Note: the PDK is modified. The flow below ran on IHP SG13G2 with a modified .lib file, in which the cells' delays, pin capacitances and power were randomly rescaled. The results are therefore not those of the original IHP SG13G2. The other PDK files (.lef, .gds, wire RC) are unchanged.

**src/rtl/serial_pkg.sv**
```systemverilog
// Shared serial-subsystem definitions: standard baud table, the autobaud state
// encoding, and nominal bit-period arithmetic.
package serial_pkg;

    localparam int NUM_BAUD_RATES = 10;

    localparam int unsigned BAUD_TABLE [NUM_BAUD_RATES] = '{
        300, 1200, 2400, 4800, 9600, 14400, 19200, 38400, 57600, 115200
    };

    localparam int unsigned DEFAULT_BAUD = 9600;

    typedef enum logic [2:0] {
        IDLE,
        ARM,
        MEASURE,
        MATCH,
        APPLY,
        LOCKED
    } autobaud_state_e;

    function automatic int unsigned nominal_period(input int unsigned clk_hz,
                                                   input int unsigned baud);
        return clk_hz / baud;
    endfunction

endpackage

```
**src/rtl/sync_edge.sv**
```systemverilog
// Two-flop synchronizer with registered rise/fall pulses that line up with the
// first cycle of the new synchronized level.
module sync_edge #(
    parameter logic RESET_VAL = 1'b1
) (
    input  logic clk,
    input  logic rst_n,
    input  logic d,
    output logic q,
    output logic rise,
    output logic fall
);

    logic s1;

    always_ff @(posedge clk or negedge rst_n) begin
        if (!rst_n) begin
            s1   <= RESET_VAL;
            q    <= RESET_VAL;
            rise <= 1'b0;
            fall <= 1'b0;
        end else begin
            s1   <= d;
            q    <= s1;
            rise <= s1 & ~q;
            fall <= ~s1 & q;
        end
    end

endmodule

```
**src/rtl/uart_autobaud.sv**
```systemverilog
// Autobaud: times the start bit of a 0x55 sync char and applies the nearest
// standard rate. UART_AUTOBAUD_CONFIRM_EN requires two agreeing measurements.
module uart_autobaud
    import serial_pkg::*;
#(
    parameter int unsigned CLOCK_FREQ_HZ = 100_000_000,
    parameter int unsigned IDLE_MIN      = 16,
    parameter int unsigned RST_CYCLES    = 2
) (
    input  logic        clk,
    input  logic        rst_n,
    input  logic        start,
    input  logic        rx,
    output logic [17:0] baud_rate,
    output logic        gen_rst,
    output logic        busy,
    output logic        locked,
    output logic        err
);

    localparam int unsigned P300   = nominal_period(CLOCK_FREQ_HZ, BAUD_TABLE[0]);
    localparam int unsigned LIMIT  = P300 + P300 / 8;
    localparam int          CNT_W  = $clog2(LIMIT) + 1;
    localparam int          IDLE_W = $clog2(IDLE_MIN + 1);
    localparam int          RST_W  = $clog2(RST_CYCLES + 1);
    localparam int          IDX_W  = $clog2(NUM_BAUD_RATES);

    typedef logic [CNT_W-1:0] cnt_t;

    // Tolerance windows are elaboration constants; no runtime divider.
    cnt_t lo_tab [NUM_BAUD_RATES];
    cnt_t hi_tab [NUM_BAUD_RATES];

    for (genvar g = 0; g < NUM_BAUD_RATES; g++) begin : g_tab
        localparam int unsigned P = nominal_period(CLOCK_FREQ_HZ, BAUD_TABLE[g]);
        assign lo_tab[g] = cnt_t'(P - P / 8);
        assign hi_tab[g] = cnt_t'(P + P / 8);
    end

    logic rxs, rx_rise, rx_fall;

    sync_edge u_sync (
        .clk  (clk),
        .rst_n(rst_n),
        .d    (rx),
        .q    (rxs),
        .rise (rx_rise),
        .fall (rx_fall)
    );

    autobaud_state_e    state, state_n;
    logic [IDLE_W-1:0]  idle_cnt, idle_n;
    cnt_t               meas_cnt, cnt_n;
    logic [IDX_W-1:0]   idx, idx_n, hit_idx, hit_n, sel_idx;
    logic               found, found_n, in_range, sel_ok;
    logic [RST_W-1:0]   rst_cnt, rcnt_n;
    logic               err_q, err_n;
    logic [17:0]        baud_q, baud_n;
`ifdef UART_AUTOBAUD_CONFIRM_EN
    logic               have_first, have_n;
    logic [IDX_W-1:0]   first_idx, first_n;
`endif

    always_ff @(posedge clk or negedge rst_n) begin
        if (!rst_n) begin
            state      <= IDLE;
            idle_cnt   <= '0;
            meas_cnt   <= '0;
            idx        <= '0;
            hit_idx    <= '0;
            found      <= 1'b0;
            rst_cnt    <= '0;
            err_q      <= 1'b0;
            baud_q     <= 18'(DEFAULT_BAUD);
`ifdef UART_AUTOBAUD_CONFIRM_EN
            have_first <= 1'b0;
            first_idx  <= '0;
`endif
        end else begin
            state      <= state_n;
            idle_cnt   <= idle_n;
            meas_cnt   <= cnt_n;
            idx        <= idx_n;
            hit_idx    <= hit_n;
            found      <= found_n;
            rst_cnt    <= rcnt_n;
            err_q      <= err_n;
            baud_q     <= baud_n;
`ifdef UART_AUTOBAUD_CONFIRM_EN
            have_first <= have_n;
            first_idx  <= first_n;
`endif
        end
    end

    always_comb begin
        state_n  = state;
        idle_n   = idle_cnt;
        cnt_n    = meas_cnt;
        idx_n    = idx;
        hit_n    = hit_idx;
        found_n  = found;
        rcnt_n   = rst_cnt;
        err_n    = 1'b0;
        baud_n   = baud_q;
        in_range = (meas_cnt >= lo_tab[idx]) && (meas_cnt <= hi_tab[idx]);
        // The final scan cycle can still produce the first hit.
        sel_ok   = found | in_range;
        sel_idx  = found ? hit_idx : idx;
`ifdef UART_AUTOBAUD_CONFIRM_EN
        have_n   = have_first;
        first_n  = first_idx;
`endif
        case (state)
            IDLE, LOCKED: begin
                if (start) begin
                    state_n = ARM;
                    idle_n  = '0;
`ifdef UART_AUTOBAUD_CONFIRM_EN
                    have_n  = 1'b0;
`endif
                end
            end
            ARM: begin
                if (rx_fall && idle_cnt >= IDLE_W'(IDLE_MIN)) begin
                    state_n = MEASURE;
                    cnt_n   = cnt_t'(1);
                    idle_n  = '0;
                end else if (!rxs) begin
                    idle_n = '0;
                end else if (idle_cnt < IDLE_W'(IDLE_MIN)) begin
                    idle_n = idle_cnt + 1'b1;
                end
            end
            MEASURE: begin
                if (rx_rise) begin
                    state_n = MATCH;
                    idx_n   = '0;
                    found_n = 1'b0;
                end else if (meas_cnt >= cnt_t'(LIMIT)) begin
                    err_n   = 1'b1;
                    state_n = ARM;
                    idle_n  = '0;
`ifdef UART_AUTOBAUD_CONFIRM_EN
                    have_n  = 1'b0;
`endif
                end else if (!rxs) begin
                    cnt_n = meas_cnt + 1'b1;
                end
            end
            MATCH: begin
                idx_n = idx + 1'b1;
                if (in_range && !found) begin
                    found_n = 1'b1;
                    hit_n   = idx;
                end
                if (idx == IDX_W'(NUM_BAUD_RATES - 1)) begin
                    state_n = ARM;
                    idle_n  = '0;
                    if (!sel_ok) begin
                        err_n = 1'b1;
`ifdef UART_AUTOBAUD_CONFIRM_EN
                        have_n = 1'b0;
                    end else if (!have_first) begin
                        have_n  = 1'b1;
                        first_n = sel_idx;
                    end else if (sel_idx != first_idx) begin
                        err_n  = 1'b1;
                        have_n = 1'b0;
`endif
                    end else begin
                        state_n = APPLY;
                        rcnt_n  = '0;
                        baud_n  = 18'(BAUD_TABLE[sel_idx]);
                    end
                end
            end
            APPLY: begin
                if (rst_cnt == RST_W'(RST_CYCLES - 1)) state_n = LOCKED;
                else                                   rcnt_n  = rst_cnt + 1'b1;
            end
            default: state_n = IDLE;
        endcase
    end

    assign baud_rate = baud_q;
    assign gen_rst   = (state == APPLY);
    assign busy      = (state == ARM) || (state == MEASURE) ||
                       (state == MATCH) || (state == APPLY);
    // Drop locked in the cycle start is seen rather than one cycle later.
    assign locked    = (state == LOCKED) && !start;
    assign err       = err_q;

endmodule

```
**config.mk**
```make
export PLATFORM = ihp-sg13g2
export DESIGN_NAME = uart_autobaud
export DESIGN_NICKNAME = d
export VERILOG_FILES = /design/src/rtl/serial_pkg.sv /design/src/rtl/sync_edge.sv /design/src/rtl/uart_autobaud.sv
export SDC_FILE = /design/constraint.sdc
export NUM_CORES = 1
export LEC_CHECK = 0
export ABC_AREA = 1
export ABC_CLOCK_PERIOD_IN_PS = 1600
export BUFFER_PORTS_ARGS = -buffer_cell sg13g2_buf_2
export CAP_MARGIN = 20
export CORE_AREA = 18 18 175 178
export DETAILED_ROUTE_END_ITERATION = 8
export DIE_AREA = 0 0 193 196
export GPL_ROUTABILITY_DRIVEN = 0
export LIB_FILES = /design/modified/sg13g2_stdcell_typ_1p20V_25C.lib
export PLACE_DENSITY = 0.54
export SLEW_MARGIN = 20
export SYNTH_ARGS = -nofsm -noshare
export SYNTH_HDL_FRONTEND = slang
export SYNTH_SLANG_ARGS = --single-unit
```
**constraint.sdc**
```tcl
create_clock -name clk -period 1.6 [get_ports clk]
set_input_delay 0.32 -clock clk [delete_from_list [all_inputs] [get_ports clk]]
set_output_delay 0.32 -clock clk [all_outputs]
set_load 0.1 [all_outputs]
```
**ihp-sg13g2_excerpts/config.mk**
```make
# From ihp-sg13g2/config.mk (excerpt)
# A value set with ?= is a default, which the design's own settings replace.
export DONT_USE_CELLS += \
sg13g2_lgcp_1 \
sg13g2_sighold \
sg13g2_slgcp_1 \
sg13g2_dfrbp_2
export IO_PLACER_V ?= Metal2
export IO_PLACER_H ?= Metal3
export MIN_ROUTING_LAYER    ?= Metal2
export MAX_ROUTING_LAYER    ?= Metal5
```
**ihp-sg13g2_excerpts/tech.lef**
```lef
# From ihp-sg13g2/lef/sg13g2_tech.lef (excerpt)
LAYER Metal2
  TYPE ROUTING ;
  DIRECTION VERTICAL ;
  PITCH 0.48 ;
  WIDTH 0.20 ;
END Metal2
LAYER Metal3
  TYPE ROUTING ;
  DIRECTION HORIZONTAL ;
  PITCH 0.42 ;
  WIDTH 0.20 ;
END Metal3
LAYER Metal4
  TYPE ROUTING ;
  DIRECTION VERTICAL ;
  PITCH 0.48 ;
  WIDTH 0.20 ;
END Metal4
LAYER Metal5
  TYPE ROUTING ;
  DIRECTION HORIZONTAL ;
  PITCH 0.42 ;
  WIDTH 0.20 ;
END Metal5
# From ihp-sg13g2/lef/sg13g2_stdcell.lef (excerpt)
SITE CoreSite
  CLASS CORE ;
  SIZE 0.48 BY 3.78 ;
END CoreSite
```
**ihp-sg13g2_excerpts/setRC.tcl**
```tcl
# From ihp-sg13g2/setRC.tcl (excerpt)
# kohm/um and pF/um, for estimates until the routed wires are extracted.
set_layer_rc -layer Metal2 -resistance 2.53519E-03 -capacitance 1.69121E-04
set_layer_rc -layer Metal3 -resistance 1.54329E-03 -capacitance 1.82832E-04
set_layer_rc -layer Metal4 -resistance 6.31424E-04 -capacitance 1.66454E-04
set_layer_rc -layer Metal5 -resistance 6.84051E-04 -capacitance 8.57431E-05
set_wire_rc -signal -resistance 2.07259E-03 -capacitance 1.73072E-04
set_wire_rc -clock -resistance 2.48603E-03 -capacitance 1.44812E-04
```
**ihp-sg13g2_excerpts/modified/cells.lib**
```liberty
/* modified .lib: these are not the original PDK's values */
/* Excerpt of the modified library that the flow read. It holds, for a selection of cell families,
   the type with the most total area after synthesis of the first run. Some cells of the worst setup
   path after layout of the first run are included. Some of that path's arcs have their delay table,
   with only the index points near the path's slews and loads. Where several tables fit an arc's
   edges, the slowest sets its delay; tables that set no delay on this path are left out. Further
   tables are examples, with their first few index points only. Everything else is left out. */
/* /design/modified/sg13g2_stdcell_typ_1p20V_25C.lib (modified) */
library (sg13g2_stdcell_typ_1p20V_25C) {
  delay_model : table_lookup;
  capacitive_load_unit (1,pf);
  leakage_power_unit : "1pW";
  time_unit : "1ns";
  voltage_unit : "1V";
  nom_voltage : 1.2;
  power_lut_template (POWER_7x7ds1) {
    variable_1 : input_transition_time;
    variable_2 : total_output_net_capacitance;
  }
  lu_table_template (TIMING_DELAY_7x7ds1) {
    variable_1 : input_net_transition;
    variable_2 : total_output_net_capacitance;
  }
  power_lut_template (passive_POWER_7x1ds1) {
    variable_1 : input_transition_time;
  }
  cell (sg13g2_a21oi_1) {
    area : 9.072;
    cell_leakage_power : 89.2921;
    pin (Y) {
      direction : "output";
      function : "!((A1*A2)+B1)";
      max_capacitance : 0.3;
      timing () {
        related_pin : "A1";
        timing_sense : negative_unate;
        timing_type : combinational;
        cell_rise (TIMING_DELAY_7x7ds1) {
          index_1 ("0.0186, 0.0966");
          index_2 ("0.001, 0.0234, 0.039");
          values ( \
            "0.0281461, 0.107222, 0.161242", \
            "0.0435887, 0.126697, 0.180971" \
          );
        }
      }
    }
    pin (A1) {
      direction : "input";
      capacitance : 0.00340573;
      rise_capacitance : 0.00337409;
      fall_capacitance : 0.00343737;
    }
    pin (A2) {
      direction : "input";
      capacitance : 0.00344592;
      rise_capacitance : 0.00349828;
      fall_capacitance : 0.00339357;
    }
    pin (B1) {
      direction : "input";
      capacitance : 0.00325247;
      rise_capacitance : 0.00333214;
      fall_capacitance : 0.0031728;
    }
  }
  cell (sg13g2_and3_1) {
    area : 12.7008;
    cell_leakage_power : 74.7976;
    pin (X) {
      direction : "output";
      function : "(A*B*C)";
      max_capacitance : 0.3;
      timing () {
        related_pin : "A";
        timing_sense : positive_unate;
        timing_type : combinational;
        cell_rise (TIMING_DELAY_7x7ds1) {
          index_1 ("0.0186, 0.0966, 0.174");
          index_2 ("0.001, 0.0234, 0.039");
          values ( \
            "0.0593343, 0.109235, 0.138251", \
            "0.080322, 0.13056, 0.159766", \
            "0.0956003, 0.146851, 0.176071" \
          );
        }
      }
    }
    pin (A) {
      direction : "input";
      capacitance : 0.00243429;
      rise_capacitance : 0.00242746;
      fall_capacitance : 0.00244112;
    }
    pin (B) {
      direction : "input";
      capacitance : 0.00241383;
      rise_capacitance : 0.00245427;
      fall_capacitance : 0.0023734;
    }
    pin (C) {
      direction : "input";
      capacitance : 0.00242158;
      rise_capacitance : 0.00247355;
      fall_capacitance : 0.00236962;
    }
  }
  cell (sg13g2_buf_1) {
    area : 7.2576;
    pin (X) {
      direction : "output";
      function : "A";
      max_capacitance : 0.3;
      timing () {
        related_pin : "A";
        timing_sense : positive_unate;
        timing_type : combinational;
        cell_rise (TIMING_DELAY_7x7ds1) {
          index_1 ("0.0186, 0.0966, 0.174");
          index_2 ("0.0234, 0.039, 0.0648");
          values ( \
            "0.0934052, 0.128702, 0.186963", \
            "0.120875, 0.156229, 0.214399", \
            "0.138331, 0.173618, 0.231886" \
          );
        }
      }
    }
    pin (A) {
      direction : "input";
      capacitance : 0.00226339;
      rise_capacitance : 0.00229273;
      fall_capacitance : 0.00223405;
    }
  }
  cell (sg13g2_buf_8) {
    area : 23.5872;
    cell_leakage_power : 498.737;
    pin (X) {
      direction : "output";
      function : "A";
      max_capacitance : 2.4;
    }
    pin (A) {
      direction : "input";
      capacitance : 0.00856578;
      rise_capacitance : 0.00870885;
      fall_capacitance : 0.00842272;
    }
  }
  cell (sg13g2_dfrbpq_1) {
    area : 48.9888;
    cell_leakage_power : 265.468;
    pin (Q) {
      direction : "output";
      function : "IQ";
      max_capacitance : 0.3;
      timing () {
        related_pin : "CLK";
        timing_sense : non_unate;
        timing_type : rising_edge;
        cell_fall (TIMING_DELAY_7x7ds1) {
          index_1 ("0.0186, 0.0966");
          index_2 ("0.001, 0.0234, 0.039, 0.0648");
          values ( \
            "0.165085, 0.223756, 0.260792, 0.321919", \
            "0.205327, 0.264133, 0.301315, 0.36241" \
          );
        }
      }
    }
    pin (CLK) {
      direction : "input";
      capacitance : 0.0025758;
      rise_capacitance : 0.0027615;
      fall_capacitance : 0.00235916;
      internal_power () {
        rise_power (passive_POWER_7x1ds1) {
          index_1 ("0.0186, 0.0966, 0.174");
          values ( \
            "0.0128143, 0.0123662, 0.0123968" \
          );
        }
      }
    }
    pin (D) {
      direction : "input";
      capacitance : 0.00132025;
      rise_capacitance : 0.00131086;
      fall_capacitance : 0.00132964;
    }
    pin (RESET_B) {
      direction : "input";
      capacitance : 0.00473059;
      rise_capacitance : 0.00473983;
      fall_capacitance : 0.00472289;
    }
    ff (IQ,IQN) {
      clear : "RESET_B'";
      clocked_on : "CLK";
      next_state : "D";
    }
  }
  cell (sg13g2_inv_1) {
    area : 5.4432;
    cell_leakage_power : 41.5821;
    pin (Y) {
      direction : "output";
      function : "!(A)";
      max_capacitance : 0.3;
      timing () {
        related_pin : "A";
        timing_sense : negative_unate;
        timing_type : combinational;
        cell_rise (TIMING_DELAY_7x7ds1) {
          index_1 ("0.0186, 0.0966, 0.174");
          index_2 ("0.001, 0.0234, 0.039");
          values ( \
            "0.0211816, 0.0874438, 0.131981", \
            "0.0410284, 0.1312, 0.177512", \
            "0.0509431, 0.165861, 0.217574" \
          );
        }
      }
    }
    pin (A) {
      direction : "input";
      capacitance : 0.00286745;
      rise_capacitance : 0.0029192;
      fall_capacitance : 0.00281571;
    }
  }
  cell (sg13g2_nand2_1) {
    area : 7.2576;
    cell_leakage_power : 35.7481;
    pin (Y) {
      direction : "output";
      function : "!(A*B)";
      max_capacitance : 0.3;
      timing () {
        related_pin : "A";
        timing_sense : negative_unate;
        timing_type : combinational;
        cell_rise (TIMING_DELAY_7x7ds1) {
          index_1 ("0.0186, 0.0966, 0.174");
          index_2 ("0.001, 0.0234");
          values ( \
            "0.0134036, 0.0512476", \
            "0.0257863, 0.0764127", \
            "0.0319658, 0.0963517" \
          );
        }
        cell_fall (TIMING_DELAY_7x7ds1) {
          index_1 ("0.0186, 0.0966");
          index_2 ("0.001, 0.0234");
          values ( \
            "0.0177881, 0.0732438", \
            "0.0312294, 0.0977034" \
          );
        }
      }
      internal_power () {
        related_pin : "B";
        rise_power (POWER_7x7ds1) {
          index_1 ("0.0186, 0.0966");
          index_2 ("0.001, 0.0234");
          values ( \
            "0.00260868, 0.00280599", \
            "0.00240467, 0.00262394" \
          );
        }
      }
    }
    pin (A) {
      direction : "input";
      capacitance : 0.00288593;
      rise_capacitance : 0.00292764;
      fall_capacitance : 0.00284422;
    }
    pin (B) {
      direction : "input";
      capacitance : 0.00297812;
      rise_capacitance : 0.00309603;
      fall_capacitance : 0.0028602;
    }
  }
  cell (sg13g2_nor2_1) {
    area : 7.2576;
    cell_leakage_power : 63.0219;
    pin (Y) {
      direction : "output";
      function : "!(A+B)";
      max_capacitance : 0.3;
      internal_power () {
        related_pin : "B";
        rise_power (POWER_7x7ds1) {
          index_1 ("0.0186, 0.0966");
          index_2 ("0.001, 0.0234");
          values ( \
            "0.00257644, 0.00305833", \
            "0.00248022, 0.00276618" \
          );
        }
      }
    }
    pin (A) {
      direction : "input";
      capacitance : 0.00252376;
      rise_capacitance : 0.00250011;
      fall_capacitance : 0.00254742;
    }
    pin (B) {
      direction : "input";
      capacitance : 0.00242282;
      rise_capacitance : 0.002484;
      fall_capacitance : 0.00236163;
    }
  }
  cell (sg13g2_nor2_2) {
    area : 10.8864;
    pin (Y) {
      direction : "output";
      function : "!(A+B)";
      max_capacitance : 0.3;
      timing () {
        related_pin : "B";
        timing_sense : negative_unate;
        timing_type : combinational;
        cell_rise (TIMING_DELAY_7x7ds1) {
          index_1 ("0.0186, 0.0966, 0.174");
          index_2 ("0.001, 0.0234, 0.039");
          values ( \
            "0.0223638, 0.0715084, 0.104382", \
            "0.0371411, 0.0959342, 0.129546", \
            "0.0447451, 0.116361, 0.152946" \
          );
        }
      }
    }
    pin (A) {
      direction : "input";
      capacitance : 0.00481676;
      rise_capacitance : 0.00477881;
      fall_capacitance : 0.0048547;
    }
    pin (B) {
      direction : "input";
      capacitance : 0.00465159;
      rise_capacitance : 0.00477343;
      fall_capacitance : 0.00452973;
    }
  }
  cell (sg13g2_o21ai_1) {
    area : 9.072;
    cell_leakage_power : 56.988;
    pin (Y) {
      direction : "output";
      function : "!((A1+A2)*B1)";
      max_capacitance : 0.3;
      timing () {
        related_pin : "B1";
        timing_sense : negative_unate;
        timing_type : combinational;
        when : "(!A1 * A2)";
        cell_fall (TIMING_DELAY_7x7ds1) {
          index_1 ("0.0186, 0.0966");
          index_2 ("0.001, 0.0234, 0.039");
          values ( \
            "0.0186248, 0.0765068, 0.115708", \
            "0.0313044, 0.100592, 0.140383" \
          );
        }
      }
    }
    pin (A1) {
      direction : "input";
      capacitance : 0.0028321;
      rise_capacitance : 0.00290991;
      fall_capacitance : 0.00275429;
    }
    pin (A2) {
      direction : "input";
      capacitance : 0.0028061;
      rise_capacitance : 0.00296313;
      fall_capacitance : 0.00264907;
    }
    pin (B1) {
      direction : "input";
      capacitance : 0.00269609;
      rise_capacitance : 0.00277168;
      fall_capacitance : 0.0026205;
    }
  }
  cell (sg13g2_tielo) {
    area : 7.2576;
    cell_leakage_power : 27.1886;
    pin (L_LO) {
      direction : "output";
      function : "0";
    }
  }
  cell (sg13g2_xnor2_1) {
    area : 14.5152;
    cell_leakage_power : 148.023;
    pin (Y) {
      direction : "output";
      function : "!(A^B)";
      max_capacitance : 0.3;
      timing () {
        related_pin : "A";
        timing_sense : non_unate;
        timing_type : combinational;
        cell_rise (TIMING_DELAY_7x7ds1) {
          index_1 ("0.0186, 0.0966, 0.174");
          index_2 ("0.001, 0.0234");
          values ( \
            "0.0500444, 0.171502", \
            "0.0753828, 0.201096", \
            "0.0911234, 0.226658" \
          );
        }
      }
    }
    pin (A) {
      direction : "input";
      capacitance : 0.00517205;
      rise_capacitance : 0.00520258;
      fall_capacitance : 0.00514151;
    }
    pin (B) {
      direction : "input";
      capacitance : 0.00468125;
      rise_capacitance : 0.00470084;
      fall_capacitance : 0.00466165;
    }
  }
}
```
The following results are with the modified .lib, not the original.
# --- The excerpt's cells in the synthesized netlist of the first run ---
synth_cell_usage:
  columns: ["cell_type", "n", "area_um2"]
  rows:
  - ["dfrbpq_1", 58, 2841.4]
  - ["nand2_1", 138, 1001.5]
  - ["nor2_1", 80, 580.6]
  - ["inv_1", 76, 413.7]
  - ["o21ai_1", 36, 326.6]
  - ["a21oi_1", 35, 317.5]
  - ["buf_8", 7, 165.1]
  - ["xnor2_1", 5, 72.6]
  - ["buf_1", 9, 65.3]
  - ["nor2_2", 5, 54.4]
  - ["and3_1", 3, 38.1]
  - ["tielo", 1, 7.3]
  - ["other types (18)", 135, 1358.6]
  - ["total", 588, 7242.7]

# --- Cell delays on the worst setup path of the routed design of the first run ---
# Loads are pin plus wire capacitance. Wire resistance can move a delay away from a plain table lookup.
layout_launch:
  path_type: "reg-to-reg"
  launch_clock_arrival_ns: 0.2277
layout_arcs:
  columns: ["cell_type", "arc", "edges", "wire_delay_in_ns", "input_slew_ns", "output_load_pF", "arc_delay_ns"]
  rows:
  - ["dfrbpq_1", "CLK -> Q", "rise -> fall", 0.0000, 0.0205, 0.0281, 0.2357]
  - ["nor2_2", "B -> Y", "fall -> rise", 0.0004, 0.0983, 0.0336, 0.1181]
  - ["buf_1", "A -> X", "rise -> rise", 0.0005, 0.1124, 0.0255, 0.1289]
  - ["o21ai_1", "B1 -> Y", "rise -> fall", 0.0003, 0.0893, 0.0117, 0.0626]
  - ["nand2_1", "A -> Y", "fall -> rise", 0.0001, 0.0535, 0.0092, 0.0348]
  - ["nand3_1", "C -> Y", "rise -> fall", 0.0001, 0.0304, 0.0066, 0.0560]
  - ["nand2b_1", "A_N -> Y", "fall -> fall", 0.0000, 0.0456, 0.0033, 0.0494]
  - ["nor2_1", "B -> Y", "fall -> rise", 0.0000, 0.0206, 0.0043, 0.0399]
  - ["nand2_1", "B -> Y", "rise -> fall", 0.0000, 0.0376, 0.0036, 0.0308]
  - ["nand2_1", "A -> Y", "fall -> rise", 0.0000, 0.0200, 0.0035, 0.0180]
  - ["nand2_1", "A -> Y", "rise -> fall", 0.0000, 0.0173, 0.0049, 0.0271]
  - ["nand2_1", "A -> Y", "fall -> rise", 0.0000, 0.0251, 0.0054, 0.0221]
  - ["nand2_1", "A -> Y", "rise -> fall", 0.0001, 0.0213, 0.0047, 0.0274]
  - ["nand2_1", "A -> Y", "fall -> rise", 0.0000, 0.0229, 0.0038, 0.0190]
  - ["nand2_1", "A -> Y", "rise -> fall", 0.0000, 0.0186, 0.0049, 0.0274]
  - ["nand2_1", "A -> Y", "fall -> rise", 0.0000, 0.0237, 0.0099, 0.0295]
  - ["nand2_1", "A -> Y", "rise -> fall", 0.0002, 0.0307, 0.0034, 0.0258]
  - ["nand2_1", "A -> Y", "fall -> rise", 0.0000, 0.0230, 0.0187, 0.0443]
  - ["nand3_1", "A -> Y", "rise -> fall", 0.0005, 0.0514, 0.0078, 0.0573]
  - ["nand2_2", "A -> Y", "fall -> rise", 0.0001, 0.0535, 0.0162, 0.0320]
  - ["buf_1", "A -> X", "rise -> rise", 0.0002, 0.0278, 0.0317, 0.1152]
  - ["nand3_1", "A -> Y", "rise -> fall", 0.0002, 0.1090, 0.0055, 0.0604]
  - ["nand2_1", "B -> Y", "fall -> rise", 0.0001, 0.0478, 0.0028, 0.0246]
layout_path_end:
  t_arrival_ns: 1.5171
  t_required_ns: 1.7064
  setup_slack_ns: 0.1893

The following results are with the modified .lib, not the original.
==> results_dict.tcl, run 1 <==
set metrics [dict create \
    hold_viol 0 \
    r2r.worst_path.cells 22 \
    ctsRootBufferMaster "buf_8" \
    timing.rr.end "baud_rate[16]" \
    cts.sink_count 58 \
    holdPathEnd "u_sync.s1" \
    port_buffers 22 \
    via_count 3827 \
    dp_hpwl_um 11200 \
    clk_pin_slew_worst_paths_ns 0.02 \
    drv_fanout 1 \
    p_per_area_nw_per_um2 950 \
    cts_tree "done" \
    grt_usage_pct 5.15 \
    end_kind "flop" \
    crit_fanout 8 \
    final.setup.tns_ns 0 \
    numCtsBuffers 17 \
    die_w_um 193 \
    min_period_ns 1.41 \
    fin_skew_ns 0.00724 \
    finalNetCount 643 \
    routedWlPerCell_um 21.8 \
    antenna_found_initial 0 \
    fin_cells 643 \
    drive_gt1_share_pct 11.7 \
    drtPass1Iterations 4 \
    yosys_warnings 1 \
    ys_types 30 \
    die_y_um 196 \
    max_cap_viol_count 0 \
    min_path_type "in -> reg" \
    initial_core_util_pct 29.2 \
    area_delta_synth_final_pct 13.0 \
    worstSetupPathType "reg -> reg" \
    synth_area_leaders "dfrbpq_1 39%, nand2_1 14%, nor2_1 8.0%" \
    ant_nets 0 \
    place_inst 620 \
    yosysSeqAreaShare_pct 39.2 \
    drt-initial-drc-count 230 \
    rows 42 \
    min_path_cells 2 \
    synthesis.area_um2 7240 \
    p_leak_nw 518 \
    drv_slew 0 \
    r2r_start "idx[2]" \
    synth_top_cell_by_area "dfrbpq_1" \
    postPlaceCellArea_um2 7370 \
    fin_area_um2 8180 \
    clock_path_buffers 2 \
    tap_cells 0 \
    setup_viol_count_final 0 \
    rrSetupSlack_ns 0.19 \
    core_um2 24800 \
    n_antenna_cell 0 \
    fillCellCount 1716 \
    run_status "finished with violations" \
    max_slew_margin_pct 92.7 \
    pin_count 26 \
    grt_overflow 0 \
    synth_cells 588 \
    grt_max_degree 17 \
    grt_pass1_wl_um 22800 \
    synth.avg_cell_area_um2 12.3 \
    post-route-period-util_pct 88.2 \
    ir_drop_v 0.0128 \
    clock_latency_ns 0.23 \
    synth_seq_cells 58 \
    routed_via_density 5.95 \
    violations "fanout limit" \
    dieArea_um2 37800 \
    timing.fmax_ghz 0.709 \
    grt_pass1_vias 3838 \
    rsz0062_at_grt "false" \
    hold_buffers 0 \
    cts_max_level 4 \
    remaining_drc_errors 0 \
    worst_setup_path_start_kind "flop" \
    drt-total-wl_um 14000 \
    worstHoldStart "rx" \
    hold_ws_ns 0.193 \
    critPathRequiredTime_ns 1.71 \
    cp_data_arrival_time_ns 1.52 \
    worst_slew_pin_slew_ns 0.183 \
    yosysTopAreaCellShare_pct 39.2 \
    finish.utilization_pct 32.9 \
]
-- metrics by stage --
step / setup WS (ns) / power (mW)
3_3_place_gp: 0.168 / 4.69
6_report: 0.189 / 7.78
4_1_cts: 0.144 / 7.81
5_1_grt: 0.0154 / 8.15
2_1_floorplan: 0.0455 / 4.39
3_5_place_dp: 0.151 / 4.70
-- metal layers --
metal / track usage (%) / wire length [um] / vias to the layer above
Metal5: 0 / 0 / -
Metal4: 0.0923 / 754 / 0
Metal3: 8.17 / 6040 / 97
Metal2: 12.8 / 7200 / 1696
Metal1: - / - / 2034
-- layout make-up --
cell class                      count  area (um2)  share of cell area (%)
Tie cell                            3        21.8                   0.266
Inverter                           80         445                    5.43
Clock buffer                       23         804                    9.82
Sequential cell                    58        2850                    34.8
Multi-Input combinational cell    425        3630                    44.3
Timing Repair Buffer               54         441                    5.39
-- worst max-delay path by stage --
stage / start / end / slack [ns] / cells past startpoint
2_1_floorplan: start / locked / 0.05 / 1
3_3_place_gp: idx[3] / baud_rate[3] / 0.17 / 23
3_5_place_dp: idx[3] / baud_rate[5] / 0.15 / 23
4_1_cts: idx[3] / baud_rate[16] / 0.14 / 22
5_1_grt: idx[2] / baud_rate[16] / 0.02 / 23
6_report: idx[2] / baud_rate[16] / 0.19 / 22
-- logic make-up (layout without fill, tap and decap cells) --
| logic type | Yosys count | after routing | share of synthesized area [%] |
|---|---|---|---|
| AO/OA/AOI/OAI | 89 | 89 | 12.0 |
| XOR/XNOR | 5 | 5 | 1.00 |
| buffers and inverters | 104 | 157 | 10.6 |
| flip-flops | 58 | 58 | 39.2 |
| other | 1 | 3 | 0.100 |
| AND/OR/NAND/NOR | 331 | 331 | 37.1 |
-- where the power goes --
group          total (mW)  internal [mW]  switching, mW
logic                2.10          0.781           1.32
registers            2.62           2.52         0.0978
clock network        3.06           2.50          0.559
total                7.78           5.80           1.97
-- placed cells by master (no fill, tap or decap), drive strengths merged, types with 5 or more instances in the layout --
| master | count |
|---|---|
| a21oi | 35 |
| a221oi | 6 |
| a22oi | 9 |
| and2 | 6 |
| buf | 77 |
| dfrbpq | 58 |
| inv | 80 |
| nand2 | 143 |
| nand2b | 6 |
| nand3 | 40 |
| nor2 | 85 |
| nor2b | 10 |
| nor3 | 31 |
| o21ai | 36 |
| xnor2 | 5 |
-- registers in the layout, indices dropped and copies added, names as in the netlist, 2 cells and up --
register and cells:
baud_rate 14, idle_cnt 5, state 3, hit_idx 4
meas_cnt 20, rst_cnt 2, idx 4
-- cell usage after synthesis --
cell / instances
a21o_1: 3
a21oi_1: 35
a221oi_1: 6
a22oi_1: 9
and2_1: 4
and2_2: 2
and3_1: 3
buf_1: 9
buf_2: 4
buf_4: 4
buf_8: 7
dfrbpq_1: 58
inv_1: 76
inv_2: 4
nand2_1: 138
nand2_2: 5
nand2b_1: 6
nand3_1: 40
nand3b_1: 1
nand4_1: 3
nor2_1: 80
nor2_2: 5
nor2b_1: 9
nor2b_2: 1
nor3_1: 27
nor3_2: 4
nor4_1: 3
o21ai_1: 36
tielo: 1
xnor2_1: 5
-- timing repair --
action / 4_1_cts / 5_1_grt
setup buffers: 0 / 0
resized for setup: 0 / 5
endpoints found under the setup margin: 0 / 13
endpoints found under the hold margin: 0 / 0
-- worst max-delay path, stage by stage, from the launching register on --
cell,delay (ns)
dfrbpq_1,0.24
nor2_2,0.12
buf_1,0.13
o21ai_1,0.06
nand2_1,0.03
nand3_1,0.06
nand2b_1,0.05
nor2_1,0.04
nand2_1,0.03
nand2_1,0.02
nand2_1,0.03
nand2_1,0.02
nand2_1,0.03
nand2_1,0.02
nand2_1,0.03
nand2_1,0.03
nand2_1,0.03
nand2_1,0.04
nand3_1,0.06
nand2_2,0.03
buf_1,0.12
nand3_1,0.06
nand2_1,0.02
No activity file was read; power rests on OpenSTA's default activity.
==> inputs of run 2 (changes only) <==
Settings changed: PLACE_DENSITY 0.54 to 0.48.
The following results are with the modified .lib, not the original.
==> run 2 against run 1 <==
The run still ends with fanout limit unresolved. Worst hold slack got worse by 0.0011 ns. Via count is 0.29% higher. Critical path depth shrank 6. Register-to-register slack got worse by 0.03 ns. Utilization increased by 0.14 points. Non-clock buffer count up 1. Sequential cell count did not move. Global-route usage is 0.27 points higher. Clock power is essentially flat. Fmax shrank 1.8%. Critical endpoint unchanged. Largest cell class unchanged. Highest routed layer is now Metal5.
==> results_dict.tcl, run 2 (same netlist as run 1, synthesis figures left out) <==
set metrics [dict create \
    run_status "finished with violations" \
    violations "fanout limit" \
    drive_gt1_share_pct 11.3 \
    cts_tree "done" \
    final.setup.tns_ns 0 \
    cts.sink_count 58 \
    drv_slew 0 \
    crit_fanout 8 \
    setup_viol_count_final 0 \
    initial_core_util_pct 29.2 \
    via_count 3838 \
    drv_fanout 1 \
    grt_pass1_vias 3882 \
    hold_ws_ns 0.192 \
    p_int_mw 5.82 \
    fillCellCount 1701 \
    p_seq_share_pct 33.1 \
    ctsRootBufferMaster "buf_8" \
    p_per_area_nw_per_um2 956 \
    drtPass1Iterations 4 \
    antenna_found_initial 0 \
    worst_slew_pin_slew_ns 0.186 \
    ant_nets 0 \
    grt_pass1_wl_um 23800 \
    min_period_ns 1.44 \
    ir_drop_v 0.0427 \
    port_buffers 22 \
    grt_overflow 0 \
    die_y_um 196 \
    net-switching-power_mw 2.03 \
    clock_latency_ns 0.23 \
    die_w_um 193 \
    remaining_drc_errors 0 \
    timing.fmax_ghz 0.696 \
    drt-initial-drc-count 173 \
    drt-total-wl_um 14600 \
    tap_cells 0 \
    ff_latch_area_um2 2840 \
    routedWlPerCell_um 22.6 \
    area_delta_synth_final_pct 13.5 \
    rows 42 \
    dp_hpwl_um 11600 \
    cp_data_arrival_time_ns 1.54 \
    numCtsBuffers 17 \
    fin_skew_ns 0.00473 \
    mostFrequentLayoutCells "138 x nand2_1, 79 x nor2_1, 76 x inv_1" \
    min_path_type "in -> reg" \
    hold_viol 0 \
    post-route-period-util_pct 89.8 \
    critPathRequiredTime_ns 1.71 \
    largest_reg_flops 20 \
    p_leak_nw 518 \
    rsz0062_at_grt "false" \
    multiInputGateArea_um2 3630 \
    mostFrequentLayoutCell "nand2_1" \
    grt_max_degree 17 \
    combPwrFrac_pct 27.7 \
    grt_usage_pct 5.42 \
    finalNetCount 644 \
    n_antenna_cell 0 \
    largest-register "meas_cnt" \
    core_um2 24800 \
    worstSetupPathType "reg -> reg" \
    max_cap_viol_count 0 \
    cts_max_level 4 \
    power_frac_clock_pct 39.1 \
    end_kind "flop" \
    clk_pin_slew_worst_paths_ns 0.02 \
    pin_count 26 \
    dieArea_um2 37800 \
    clock_path_buffers 2 \
    swShare_pct 25.9 \
    routed_via_density 5.96 \
    worst_setup_path_start_kind "flop" \
    max_slew_margin_pct 92.6 \
]
-- run 2: cell count changes in the layout (fill, tap and decap cells not counted) --
cell	delta
nor2_1	-1
nor2_2	+1
inv_1	+1
inv_2	-1
buf_2	-1
buf_8	+2
dfrbpq_2	-3
dfrbpq_1	+3
-- run 2: critical path, cell delays in order (launching register included) --
cell and delay [ns]:
dfrbpq_1 0.26, buf_2 0.13, nor2_2 0.06, nor2_1 0.08
nand2_1 0.08, inv_1 0.06, nor2_1 0.03, nor2_1 0.08
nand3b_1 0.06, nor2_1 0.07, nand4_1 0.09, nand2_2 0.04
nand3_1 0.06, nand2_2 0.03, buf_1 0.11, nand3_1 0.05
nand2_1 0.02
-- run 2: layer usage --
metal	vias up	GRT usage (%)	routed length [um]
Metal5	-	0	34
Metal3	77	8.70	6390
Metal2	1719	13.2	7670
Metal1	2038	-	-
Metal4	4	0.219	459
-- run 2: worst paths after layout --
path / from / to / slack [ns] / cells past startpoint
max: idx[1] / baud_rate[16] / 0.16 / 16
min: rx / u_sync.s1 / 0.19 / 2
max reg2reg: idx[1] / baud_rate[16] / 0.16 / 16
min reg2reg: u_sync.s1 / u_sync.q / 0.23 / 0
max in group asynchronous: rst_n / baud_rate[16] / 0.87 / 3
min in group asynchronous: rst_n / meas_cnt[6] / 0.33 / 1
-- run 2: per-stage QoR --
step / cell area [um2] / cells / setup slack, ns / utilization (%) / power, mW
final: 8220 / 644 / 0.164 / 33.1 / 7.85
after global placement: 7400 / 619 / 0.172 / 29.8 / 4.75
after global routing: 8220 / 644 / 0.00708 / 33.1 / 8.22
after floorplan: 7260 / 590 / 0.0455 / - / 4.39
after detailed placement: 7400 / 619 / 0.163 / 29.8 / 4.76
after CTS: 8200 / 642 / 0.0973 / 33.0 / 7.88
-- run 2: area by class of cell --
| class | instances | share of cell area, % |
|---|---|---|
| clock buffers | 23 | 9.78 |
| inverters | 80 | 5.39 |
| multi-input cells | 425 | 44.2 |
| flip-flops and latches | 58 | 34.6 |
| tie cells | 3 | 0.265 |
| repair buffers | 55 | 5.83 |
-- run 2: power groups by stage --
stage	registers (mW)	logic, mW	clock network [mW]
after global routing	2.62	2.42	3.19
final	2.60	2.18	3.07
after floorplan	2.58	1.81	0
after detailed placement	2.62	2.14	0
after CTS	2.61	2.15	3.12
after global placement	2.61	2.14	0
-- run 2: timing repair --
item,4_1_cts,5_1_grt
gates resized for setup,0,1
hold buffers,0,0
setup buffers,0,2
setup endpoints to repair,0,5
==> inputs of run 3 (changes only) <==
Settings changed: BUFFER_PORTS_ARGS -buffer_cell sg13g2_buf_2 to default, DONT_BUFFER_PORTS from default to 1, PLACE_DENSITY 0.48 to 0.47.
The following results are with the modified .lib, not the original.
==> run 3 against run 2 <==
The flow still finishes with violations (fanout limit). Routed wire length barely moved. Clock-buffer cell count did not move. Sequential share of layout area rose by 0.91 points. Sequential power barely moved. Critical endpoint is now baud_rate[5].
==> results_dict.tcl, run 3 (same netlist as run 1, synthesis figures left out) <==
set metrics [dict create \
    cts_max_level 4 \
    p_leak_nw 524 \
    tap_cells 0 \
    r2r.worst_path.cells 20 \
    routed_via_density 6.00 \
    numCtsBuffers 17 \
    rows 42 \
    area_delta_synth_final_pct 10.6 \
    drt-initial-drc-count 187 \
    rsz0062_at_grt "false" \
    cp.depth 20 \
    min_path_cells 1 \
    violations "fanout limit" \
    drt-total-wl_um 14500 \
    via_count 3726 \
    n_antenna_cell 0 \
    hold_buffers 0 \
    max_cap_viol_count 0 \
    run_status "finished with violations" \
    cp_data_arrival_time_ns 1.54 \
    port_buffers 0 \
    crit_path_frequent_cell "nand2_1" \
    worst_setup_path_start_kind "flop" \
    largest-register "meas_cnt" \
    critPathRequiredTime_ns 1.71 \
    end_kind "flop" \
    hold_ws_ns 0.152 \
    finalNetCount 621 \
    setup_viol_count_final 0 \
    clk_pin_slew_worst_paths_ns 0.02 \
    die_w_um 193 \
    drtPass1Iterations 4 \
    worst_slew_pin_slew_ns 0.480 \
    max_slew_margin_pct 80.8 \
    clock_path_buffers 2 \
    worstSetupPathType "reg -> reg" \
    pin_count 26 \
    post-route-period-util_pct 89.2 \
    fin_skew_ns 0.0220 \
    antenna_found_initial 0 \
    ant_nets 0 \
    core_um2 24800 \
    die_y_um 196 \
    largest_reg_flops 20 \
    min_path_type "in -> reg" \
    grt_usage_pct 5.38 \
    ctsRootBufferMaster "buf_8" \
    cts.sink_count 58 \
    final.setup.tns_ns 0 \
    remaining_drc_errors 0 \
    initial_core_util_pct 29.2 \
    routedWlPerCell_um 23.4 \
    grt_pass1_vias 3899 \
    slowest_stage "dfrbpq_1" \
    dieArea_um2 37800 \
    clock_latency_ns 0.24 \
    mostFrequentLayoutCell "nand2_1" \
    mostFrequentLayoutCells "138 x nand2_1, 80 x nor2_1, 75 x inv_1" \
    drv_fanout 1 \
    min_period_ns 1.43 \
    drive_gt1_share_pct 8.53 \
    ir_drop_v 0.0167 \
    timing.fmax_ghz 0.700 \
    dp_hpwl_um 11100 \
    cpPeakStageDelay_ns 0.25 \
    drv_slew 0 \
    grt_pass1_wl_um 23400 \
    crit_fanout 8 \
    hold_viol 0 \
    grt_overflow 0 \
    crit_chain "buf_2 -> nor2_1 -> o21ai_1 -> nand2_1 -> nand2_1 -> nor3_1 -> nand2_1 -> nand3b_1 -> nor2_1 -> a21oi_1 -> nand2_1 -> nand2_1 -> nand2_1 -> nand2_2 -> nand3_1 -> nand2_2 -> nand2_2 -> buf_8 -> nand2_1 -> nand2_1" \
    critPathBufInv 2 \
    cts_tree "done" \
    p_per_area_nw_per_um2 985 \
    cp_top_family "simple AND/OR/NAND/NOR gates" \
    grt_max_degree 59 \
]
==> run 3: final cells by class <==
cell class / count / area (um2)
sequential: 58 / 2840
multi-input combinational: 425 / 3630
fill: 1694 / 16800
inverter: 80 / 445
timing repair buffer: 32 / 274
clock buffer: 23 / 804
tie: 3 / 21.8
==> run 3: worst register-to-register path: stages (launching register included) <==
cell	delay, ns
dfrbpq_1	0.25
buf_2	0.12
nor2_1	0.11
o21ai_1	0.08
nand2_1	0.04
nand2_1	0.03
nor3_1	0.08
nand2_1	0.04
nand3b_1	0.06
nor2_1	0.09
a21oi_1	0.05
nand2_1	0.02
nand2_1	0.02
nand2_1	0.02
nand2_2	0.04
nand3_1	0.03
nand2_2	0.06
nand2_2	0.05
buf_8	0.07
nand2_1	0.03
nand2_1	0.02
==> run 3: stage by stage <==
stage                     cells  utilization [%]  setup slack [ns]  area, um2  total power, mW
after detailed placement    596             29.0             0.151       7190             4.79
after CTS                   619             32.2             0.147       8000             7.92
after global placement      596             29.0             0.133       7190             4.80
after global routing        621             32.3            0.0108       8010             8.29
final                       621             32.3             0.172       8010             7.90
after floorplan             590                -            0.0455       7260             4.39
==> run 3: path summary, 6_finish.rpt <==
kind | from | to | slack [ns]
worst min-delay path | rx | u_sync.s1 | 0.15
worst max-delay path | idx[3] | baud_rate[5] | 0.17
max in group asynchronous | rst_n | meas_cnt[19] | 1.35
min in group asynchronous | rst_n | meas_cnt[5] | 0.21
worst min register to register | u_sync.s1 | u_sync.q | 0.23
worst max register to register | idx[3] | baud_rate[5] | 0.17
==> run 3: what timing repair did <==
item	in CTS	in global routing
endpoints found under the hold margin	0	0
endpoints found under the setup margin	0	2
resized for setup	0	2
setup buffers	0	2
==> run 3: per-layer routing <==
metal   wire length, um  GRT usage, %
Metal3             6220          8.44
Metal2             7890          13.5
Metal5                0             0
Metal4              436        0.0923
==> run 3: where the power goes <==
part           switching (mW)  internal, mW
logic                    1.36         0.847
registers              0.0918          2.51
clock network           0.578          2.51
